File: src/rtl/uart_tx_fifo.sv
`default_nettype none
// ============================================================================
//  Module   : uart_tx_fifo
//  Purpose  : Transmit-side byte FIFO between the UART MMIO register block
//             and the uart_tx serializer. A drain FSM pops one byte at a
//             time, pulses the serializer start input, and tracks the
//             busy handshake. The module exports level, full, empty,
//             sticky overflow and idle status.
//  Revision : 1.0 - initial release
// ============================================================================
module uart_tx_fifo #(
   parameter int DEPTH         = 16,
   parameter int ADDR_W        = 4,
   parameter int START_TIMEOUT = 4
) (
   input  logic              i_clk,
   input  logic              i_rst,
   input  logic              i_wr_en,
   input  logic [7:0]        i_wr_data,
   input  logic              i_flush,
   input  logic              i_ovf_clr,
   output logic              o_full,
   output logic              o_empty,
   output logic [ADDR_W:0]   o_level,
   output logic              o_overflow,
   output logic              o_idle,
   output logic [7:0]        o_tx_data,
   output logic              o_tx_start,
   input  logic              i_tx_busy
);

   // Counter wide enough to hold START_TIMEOUT itself.
   localparam int CNT_W_RAW = $clog2(START_TIMEOUT + 1);
   localparam int CNT_W     = (CNT_W_RAW < 1) ? 1 : CNT_W_RAW;

   localparam logic [ADDR_W:0]   FULL_LEVEL   = (ADDR_W + 1)'(DEPTH);
   localparam logic [ADDR_W:0]   LEVEL_ONE    = (ADDR_W + 1)'(1);
   localparam logic [ADDR_W-1:0] PTR_ONE      = ADDR_W'(1);
   localparam logic [CNT_W-1:0]  CNT_ONE      = CNT_W'(1);
   localparam logic [CNT_W-1:0]  TIMEOUT_LAST = CNT_W'(START_TIMEOUT);

   typedef enum logic [1:0] {
      ST_IDLE      = 2'd0,
      ST_LOAD      = 2'd1,
      ST_WAIT_BUSY = 2'd2,
      ST_WAIT_DONE = 2'd3
   } state_t;

   // ------------------------------------------------------------------------
   // Storage and bookkeeping state
   // ------------------------------------------------------------------------
   logic [7:0]        mem [DEPTH];
   logic [ADDR_W-1:0] wr_ptr;
   logic [ADDR_W-1:0] rd_ptr;
   logic [ADDR_W:0]   level;
   logic              overflow;
   logic [7:0]        tx_data;

   state_t            state;
   state_t            state_next;
   logic [CNT_W-1:0]  tmo_cnt;
   logic [CNT_W-1:0]  tmo_cnt_inc;

   // Control decoded from the FSM
   logic              pop;
   logic              tmo_clr;
   logic              tmo_inc;
   logic              tx_start;

   // Push qualification. A full FIFO never accepts, even when a pop retires
   // an entry in the same cycle; a push coinciding with flush is silently
   // discarded and is not counted as an overflow.
   logic              push_ok;
   logic              drop;

   assign push_ok     = i_wr_en && !o_full && !i_flush;
   assign drop        = i_wr_en &&  o_full && !i_flush;
   assign tmo_cnt_inc = tmo_cnt + CNT_ONE;

   // ------------------------------------------------------------------------
   // Status outputs, all derived from registered state
   // ------------------------------------------------------------------------
   assign o_level    = level;
   assign o_full     = (level == FULL_LEVEL);
   assign o_empty    = (level == '0);
   assign o_overflow = overflow;
   assign o_idle     = o_empty && (state == ST_IDLE);
   assign o_tx_data  = tx_data;
   assign o_tx_start = tx_start;

   // Byte storage; no reset needed since occupancy is tracked by level.
   always_ff @(posedge i_clk) begin
      if (push_ok) begin
         mem[wr_ptr] <= i_wr_data;
      end
   end

   // Write pointer: advances on accepted pushes, returns to zero on flush.
   always_ff @(posedge i_clk) begin
      if (i_rst || i_flush) begin
         wr_ptr <= '0;
      end else if (push_ok) begin
         wr_ptr <= wr_ptr + PTR_ONE;
      end
   end

   // Read pointer: advances on each pop, returns to zero on flush.
   always_ff @(posedge i_clk) begin
      if (i_rst || i_flush) begin
         rd_ptr <= '0;
      end else if (pop) begin
         rd_ptr <= rd_ptr + PTR_ONE;
      end
   end

   // Occupancy counter; simultaneous push and pop leave it unchanged.
   always_ff @(posedge i_clk) begin
      if (i_rst || i_flush) begin
         level <= '0;
      end else begin
         case ({push_ok, pop})
            2'b10:   level <= level + LEVEL_ONE;
            2'b01:   level <= level - LEVEL_ONE;
            default: level <= level;
         endcase
      end
   end

   // Sticky overflow flag; a dropped push beats a clear in the same cycle.
   always_ff @(posedge i_clk) begin
      if (i_rst) begin
         overflow <= 1'b0;
      end else if (drop) begin
         overflow <= 1'b1;
      end else if (i_ovf_clr) begin
         overflow <= 1'b0;
      end
   end

   // Serializer data register: captured at pop, held until the next pop.
   always_ff @(posedge i_clk) begin
      if (i_rst) begin
         tx_data <= 8'h00;
      end else if (pop) begin
         tx_data <= mem[rd_ptr];
      end
   end

   // Start-handshake timeout counter, cleared in LOAD.
   always_ff @(posedge i_clk) begin
      if (i_rst || tmo_clr) begin
         tmo_cnt <= '0;
      end else if (tmo_inc) begin
         tmo_cnt <= tmo_cnt_inc;
      end
   end

   // ------------------------------------------------------------------------
   // Drain FSM
   // ------------------------------------------------------------------------

   // State register.
   always_ff @(posedge i_clk) begin
      if (i_rst) begin
         state <= ST_IDLE;
      end else begin
         state <= state_next;
      end
   end

   // Next-state and control decode.
   always_comb begin
      state_next = state;
      pop        = 1'b0;
      tmo_clr    = 1'b0;
      tmo_inc    = 1'b0;
      tx_start   = 1'b0;

      case (state)
         ST_IDLE: begin
            // Only launch when the serializer has finished its last frame.
            if (!o_empty && !i_tx_busy) begin
               pop        = 1'b1;
               state_next = ST_LOAD;
            end
         end

         ST_LOAD: begin
            tx_start   = 1'b1;
            tmo_clr    = 1'b1;
            state_next = ST_WAIT_BUSY;
         end

         ST_WAIT_BUSY: begin
            if (i_tx_busy) begin
               state_next = ST_WAIT_DONE;
            end else begin
               // Serializer never acknowledged: give up, the byte is lost.
               tmo_inc = 1'b1;
               if (tmo_cnt_inc == TIMEOUT_LAST) begin
                  state_next = ST_IDLE;
               end
            end
         end

         ST_WAIT_DONE: begin
            if (!i_tx_busy) begin
               state_next = ST_IDLE;
            end
         end

         default: begin
            state_next = ST_IDLE;
         end
      endcase
   end

endmodule
`default_nettype wire

File: config.mk
export PLATFORM = asap7
export DESIGN_NAME = uart_tx_fifo
export DESIGN_NICKNAME = d
export VERILOG_FILES = /design/src/rtl/uart_tx_fifo.sv
export SDC_FILE = /design/constraint.sdc
export NUM_CORES = 1
export LEC_CHECK = 0
export ABC_CLOCK_PERIOD_IN_PS = 400
export BUFFER_PORTS_ARGS = -buffer_cell BUFx2_ASAP7_75t_R
export CORE_MARGIN = 1
export CORE_UTILIZATION = 40
export CORNER = TC
export CTS_CLUSTER_SIZE = 30
export DETAILED_ROUTE_END_ITERATION = 8
export GPL_ROUTABILITY_DRIVEN = 0
export PLACE_DENSITY_LB_ADDON = 0.05
export SETUP_SLACK_MARGIN = 5.0
export SYNTH_ARGS = -nofsm -noshare
export SYNTH_HDL_FRONTEND = slang
export SYNTH_SLANG_ARGS = --single-unit
export TNS_END_PERCENT = 20
File: constraint.sdc
# times in ps, capacitances in fF
create_clock -name i_clk -period 400 [get_ports i_clk]
set_input_delay 80 -clock i_clk [delete_from_list [all_inputs] [get_ports i_clk]]
set_output_delay 80 -clock i_clk [all_outputs]
set_load 0.5 [all_outputs]
==> results of run 1 <==
[kinds of logic (layout without fill, tap and decap cells)]
family	after synthesis	count (layout)	synth area share
AO/OA/AOI/OAI	243	243	0.237
buffers and inverters	163	174	0.0921
XOR/XNOR	8	8	0.0121
AND/OR/NAND/NOR	261	261	0.229
flip-flops	155	155	0.425
adder cells (fa/ha/maj)	2	2	0.00384
[per-layer routing]
layer / part of all wire / up-vias
M7: 0 / -
M6: 0 / 0
M5: 0.016 / 0
M4: 0.066 / 37
M3: 0.49 / 301
M2: 0.43 / 3909
M1: - / 2834
[worst max-delay path, cell delays in order, from the launching register on]
cell and delay, ps:
DFFHQNx3 90, BUFx10 43, OA211x2 62, OA33x2 45, AO21x1 27, OA211x2 36
[through the flow]
stage                     hold WS [ps]  setup WS, ps   util
after floorplan                   63.3          34.9      -
after global placement            64.9          42.9  0.410
after detailed placement          64.9          40.0  0.410
after CTS                         28.4          51.7  0.432
after global routing              25.7          42.7  0.432
final                             27.2          46.7  0.432
[how the worst max path moves through the flow]
stage / slack, ps / to / depth (start not counted)
detailed placement: 40 / o_level[3] / 11
global route: 43 / o_tx_data[3] / 5
floorplan: 35 / o_level[3] / 11
CTS: 52 / o_level[2] / 8
global placement: 43 / o_level[3] / 11
finish: 47 / o_tx_data[7] / 5
[sequential cells by signal, indices dropped and copies added, names as in the netlist]
name / flops
o_level: 5
wr_ptr: 4
mem: 128
o_overflow: 1
tmo_cnt: 3
state: 2
rd_ptr: 4
o_tx_data: 8
[cell usage in the layout (no fill, tap or decap), types with 13 or more instances in the layout]
cell type  synthesis  routed
OA21x2            28      28
BUFx10             0      18
NAND2x1           96      96
BUFx3             23      13
AND2x2            15      15
OA33x2            16      16
INVx1             93      93
DFFHQNx1         155     154
AO21x1           117     117
NOR2x1            76      76
AND4x1            38      38
OA211x2           74      74
BUFx2             39      33
[power groups by stage]
stage | clock [mW] | combinational, mW | sequential, mW
final | 0.450 | 0.137 | 0.509
after global routing | 0.467 | 0.144 | 0.510
after CTS | 0.455 | 0.138 | 0.510
after detailed placement | 0 | 0.137 | 0.525
after global placement | 0 | 0.137 | 0.525
after floorplan | 0 | 0.113 | 0.522
[final cells by class]
cell class,instances,area [µm²],area share
Tap cell,120,3.50,0.0307
Clock buffer,23,4.71,0.0414
Sequential cell,155,45.2,0.397
Clock inverter,9,1.08,0.00948
Inverter,96,4.26,0.0374
Timing Repair Buffer,46,3.75,0.0329
Multi-Input combinational cell,514,51.3,0.451
==> results.cfg, run 1 <==
[power]
power.leakage_nw = 109
p_comb_frac = 0.125
power_frac_clock = 0.411
internal_power_mw = 0.820
ir_drop_uv = 3850
p_per_area_nw_per_um2 = 9630
seqPwrFrac = 0.465
total_power_mw = 1.10
p_switching_mw = 0.276
p_sw_frac = 0.252

[route]
wl_per_cell_um = 2.40
routed-wl-m4_um = 152
finalWirelength_um = 2310
vias = 7081
drc = 0
via_per_inst = 7.35
m2_length_um = 997
dr_wl_m3_um = 1130
final_antenna_net_count = 0
dr.first_iter.drc_count = 161
drt_pass1_iterations = 4

[logic_synthesis]
syn_nets = 848
synth.distinct_cells = 33
syn_avg_cell_area_um2 = 0.128
async_flop_share = 0
syn-cell-area_um2 = 106
syn_inst = 832
synth-warning-count = 1
yosysMostFrequentCell = DFFHQNx1
synthTopCellsByCount = 155 x DFFHQNx1, 117 x AO21x1, 96 x NAND2x1, 93 x INVx1, 76 x NOR2x1
ys_seq_elements = 155
yosysTopAreaCellShare = 0.425
yosys-top-cells-area = DFFHQNx1 43%, AO21x1 9.6%, OA211x2 8.1%, NAND2x1 7.9%, NOR2x1 6.3%
synth_ff_type = DFFHQNx1
synth_top_area_cell = DFFHQNx1
seq_area_frac_synth = 0.425

[global_route]
grt_pass1_wl_um = 3460
use_m3 = 0.165
gr-total-overflow = 0
grtUsagem4 = 0.0208
grt_busiest_layer = M2
grt_pass1_vias = 6364
grtUsageTotal = 0.0825
grt_max_degree = 64
grt_use_m2 = 0.198

[critical_path]
cp_max_fo = 63
path_class = reg2reg
r2r_setup_slack_ps = 47
cp-end-kind = flop
crit_start = rd_ptr[0]
r2r-start = rd_ptr[0]
worst_r2r_endpoint = o_tx_data[7]
critPathArrivalTime_ps = 430
crit_path_start_kind = flop
reg2reg_depth = 5
required_ps = 477

[floorplan]
row_count = 60
io_pins = 32
die_w_um = 18.3
start_util = 0.404
die_area_um2 = 335
die_height_um = 18.3
core_area_um2 = 263

[clock_tree]
cts.htree.levels = 4
ctsResizeCount = 0
postCtsSetupRepairBufs = 0
cts_made_buffers = 17
cts_tree = done
clock_sinks = 155
ctsHoldBuffers = 0
clk_latency_ps = 87
path_clk_slew_ps = 21
cts_buffer_depth = 2
cts_root_buf = BUFx4

[timing]
setup_violations = 0
fin_tns_setup_ps = 0
timing.final.crit_share = 0.883
rsz0062_at_grt = false
slew_headroom = 0.337
fmax_ghz = 2.83
worst_pin_slew_ps = 212
period_minus_slack_ps = 353
finClkSkew_ps = 7.84
hold_viol_final = 0
drv_slew = 0

[final_layout]
fillers = 1302
n_antenna_cell = 0
drive_above_1_share = 0.274
finish.instance_area_um2 = 114
syn_to_final_growth_pct = 7.09
fin_nets = 846
finalNonFillerCells = 963

[min_path]
hp-start = i_rst
hold_end = tmo_cnt[2]
hold_class = in2reg
hold_depth = 3

[outcome]
status = finished clean

[place]
dp.cells = 931
hpwl_um = 1550
portBuffers = 31
place_area_um2 = 108

[job]
cap_violations = 0
(Power assumes the default switching activity.)
==> run 2: changes to the inputs <==
MAX_ROUTING_LAYER = M5   (was unset)
==> results.cfg, run 2 (same netlist as run 1, synthesis figures left out) <==
[outcome]
status = finished clean

[route]
finalWirelength_um = 2340
vias = 7140
drc = 0
wl_per_cell_um = 2.44
final_antenna_net_count = 0
dr.first_iter.drc_count = 212
drt_pass1_iterations = 4
via_per_inst = 7.43

[critical_path]
worstPathBufferInverterCount = 2
crit_path_start_kind = flop
worst_r2r_endpoint = o_level[3]
cp-end-kind = primary output
critPathArrivalTime_ps = 293
slowest_stage = DFFHQNx1
critPathTopFamily = simple AND/OR/NAND/NOR gates
reg2reg_depth = 10
crit_cells = 4
r2r-start = o_level[2]
max_stage_delay_ps = 66
required_ps = 320
cp_cell_sequence = AND4x2, NAND2x2, INVx3, BUFx2
path_class = reg2out
r2r_setup_slack_ps = 52
cp_max_fo = 21

[timing]
fin_tns_setup_ps = 0
hold_viol_final = 0
period_minus_slack_ps = 373
rsz0062_at_grt = false
slew_headroom = 0.319
finClkSkew_ps = 5.86
whs_ps = 29.5
finalWorstSetupSlack_ps = 26.6
timing.final.crit_share = 0.934
setup_violations = 0
drv_slew = 0
fmax_ghz = 2.68
worst_pin_slew_ps = 218

[clock_tree]
cts.htree.levels = 4
clk_latency_ps = 85
cts_tree = done
path_clk_slew_ps = 17
cts_buffer_depth = 2
cts_root_buf = BUFx4
postCtsSetupRepairBufs = 0
ctsResizeCount = 0
ctsHoldBuffers = 0
cts_made_buffers = 17
clock_sinks = 155

[floorplan]
start_util = 0.404
core_area_um2 = 263
row_count = 60
die_area_um2 = 335
die_height_um = 18.3
io_pins = 32
die_w_um = 18.3

[job]
cap_violations = 0

[min_path]
hold_end = tmo_cnt[1]
hold_class = in2reg
hold_depth = 3
hp-start = i_rst

[power]
power.leakage_nw = 111
p_per_area_nw_per_um2 = 10200
ir_drop_uv = 4670

[final_layout]
final_core_util = 0.435
finish.instance_area_um2 = 115
drive_above_1_share = 0.272
fin_nets = 847
mostFrequentLayoutCells = 154 x DFFHQNx1, 117 x AO21x1, 96 x NAND2x1
fillers = 1312
layout_commonest_cell = DFFHQNx1
syn_to_final_growth_pct = 7.92
largest_reg_flops = 128
top_register = mem
n_antenna_cell = 0

[global_route]
grt_pass1_vias = 6441
use_m3 = 0.170
grt_max_degree = 57
grt_busiest_layer = M2
grt_use_m2 = 0.200
grtUsagem4 = 0.0226
grt_pass1_wl_um = 3540
grtUsageTotal = 0.109
gr-total-overflow = 0

[place]
place_area_um2 = 108
portBuffers = 31
pre_cts_slack_ps = 40.0
hpwl_um = 1570
[run 2: cell types whose count changed in the layout (fill, tap and decap cells not counted), sizes merged]
cell     before  now
BUF          69   73
INV         104   99
CKINVDC       1    0
[run 2: power by group]
group | switching [mW] | internal, mW
clock | 0.185 | 0.339
sequential | 0.0149 | 0.495
combinational | 0.0684 | 0.0687
[run 2: per-stage QoR]
stage / instances / power, mW
final: 961 / 1.17
after global placement: 932 / 0.662
after global routing: 961 / 1.20
after detailed placement: 932 / 0.662
after floorplan: 832 / 0.635
after CTS: 961 / 1.18
[run 2: area by class of cell]
cell class,count,area [µm²],share of cell area
clock buffer,26,6.28,0.0548
inverter,96,4.26,0.0371
multi-input combinational,514,51.3,0.447
timing repair buffer,47,3.83,0.0334
tap,120,3.50,0.0305
clock inverter,3,0.292,0.00254
sequential,155,45.2,0.394
[run 2: tightest hold or removal path, stage by stage]
cell	delay [ps]
BUFx2	17
AO21x1	19
NOR2x1	12
[run 2: per-layer routing]
| metal | wire [µm] | vias up |
|---|---|---|
| M7 | 0 | - |
| M6 | 0 | 0 |
| M5 | 32 | 0 |
| M4 | 165 | 36 |
| M3 | 1140 | 329 |
| M2 | 1000 | 3942 |
| M1 | - | 2833 |
[run 2: how the worst max path moves through the flow]
stage | start | slack, ps | endpoint
2_1_floorplan | o_level[4] | 35 | o_level[3]
3_3_place_gp | i_wr_en | 43 | o_level[3]
3_5_place_dp | i_wr_en | 40 | o_level[3]
4_1_cts | o_level[0] | 25 | o_full
5_1_grt | o_level[0] | 15 | o_full
6_report | o_level[0] | 27 | o_full
==> run 3: changes to the inputs <==
REMOVE_ABC_BUFFERS = 1   (was unset)
==> results.cfg, run 3 (same netlist as run 1, synthesis figures left out) <==
[place]
pre_cts_slack_ps = 33.4
hpwl_um = 1530
portBuffers = 31
place_area_um2 = 108

[final_layout]
layout.area.seq_um2 = 45.2
multiInputGateArea_um2 = 51.3
drive_above_1_share = 0.277
fillers = 1295
finish.instance_area_um2 = 114
mostFrequentLayoutCells = 154 x DFFHQNx1, 117 x AO21x1, 96 x NAND2x1
fin_nets = 850
layout_commonest_cell = DFFHQNx1
largest_reg_flops = 128
top_register = mem
n_antenna_cell = 0
syn_to_final_growth_pct = 7.63
final_core_util = 0.434

[power]
total_power_mw = 1.11
p_per_area_nw_per_um2 = 9730
ir_drop_uv = 3170
power.leakage_nw = 110

[critical_path]
required_ps = 471
cp_max_fo = 4
crit_path_start_kind = flop
path_class = reg2reg
cp-end-kind = flop
critPathArrivalTime_ps = 427

[floorplan]
die_w_um = 18.3
io_pins = 32
start_util = 0.404
core_area_um2 = 263
die_area_um2 = 335
row_count = 60
die_height_um = 18.3

[route]
vias = 7177
wl_per_cell_um = 2.44
dr.first_iter.drc_count = 217
final_antenna_net_count = 0
via_per_inst = 7.43
drt_pass1_iterations = 4
finalWirelength_um = 2360
drc = 0

[global_route]
grt_busiest_layer = M2
use_m3 = 0.161
grt_max_degree = 45
gr-total-overflow = 0
grt_pass1_wl_um = 3570
grt_use_m2 = 0.212
grtUsagem4 = 0.0199
grt_pass1_vias = 6492
grtUsageTotal = 0.110

[outcome]
status = finished clean

[clock_tree]
clock_sinks = 155
clk_latency_ps = 86
cts_buffer_depth = 2
ctsResizeCount = 0
cts_made_buffers = 17
cts.htree.levels = 4
postCtsSetupRepairBufs = 0
cts_root_buf = BUFx4
path_clk_slew_ps = 17
cts_tree = done
ctsHoldBuffers = 0

[timing]
rsz0062_at_grt = false
timing.final.crit_share = 0.891
worst_pin_slew_ps = 167
slew_headroom = 0.478
drv_slew = 0
finalWorstSetupSlack_ps = 43.6
finClkSkew_ps = 6.24
hold_viol_final = 0
whs_ps = 30.7
setup_violations = 0
period_minus_slack_ps = 356
fmax_ghz = 2.81

[min_path]
hold_class = in2reg

[job]
cap_violations = 0
[run 3: cell types whose count changed in the layout (fill, tap and decap cells not counted), sizes merged]
cell and change:
INV +4, CKINVDC +1
[run 3: worst paths after layout]
kind         slack [ps]         end  cells past startpoint       start
max                  44  o_level[3]                     10  o_level[0]
min                  31  tmo_cnt[1]                      3       i_rst
max reg2reg          44  o_level[3]                     10  o_level[0]
min reg2reg          65  mem[11][6]                      2  mem[11][6]
[run 3: per-layer routing]
metal	vias up	routed length (µm)
M2	4049	1090
M7	-	0
M4	28	123
M5	0	50
M6	0	0
M1	2841	-
M3	259	1090
[run 3: cell type report]
class                      count  share of cell area
clock inverter                 8             0.00892
multi-input combinational    514               0.448
timing repair buffer          50              0.0358
tap                          120              0.0306
clock buffer                  23              0.0436
inverter                      96              0.0372
sequential                   155               0.395
[run 3: metrics by stage]
stage,instances,setup TNS [ps]
after floorplan,765,-2619
after CTS,966,0
after global placement,935,0
after global routing,966,0
final,966,0
after detailed placement,935,0
[run 3: worst max-delay path: stages, from the launching register on]
cell and delay (ps):
DFFHQNx1 68, AND4x2 55, AO211x2 35, AND2x2 28, FAx1 24, INVx1 23
FAx1 26, INVx1 14, OR3x1 21, AND3x1 26, OA21x2 22
[run 3: power breakdown]
part,internal [mW],switching (mW),total (mW)
Clock,0.273,0.195,0.468
Sequential,0.494,0.0151,0.509
Combinational,0.0681,0.0669,0.135
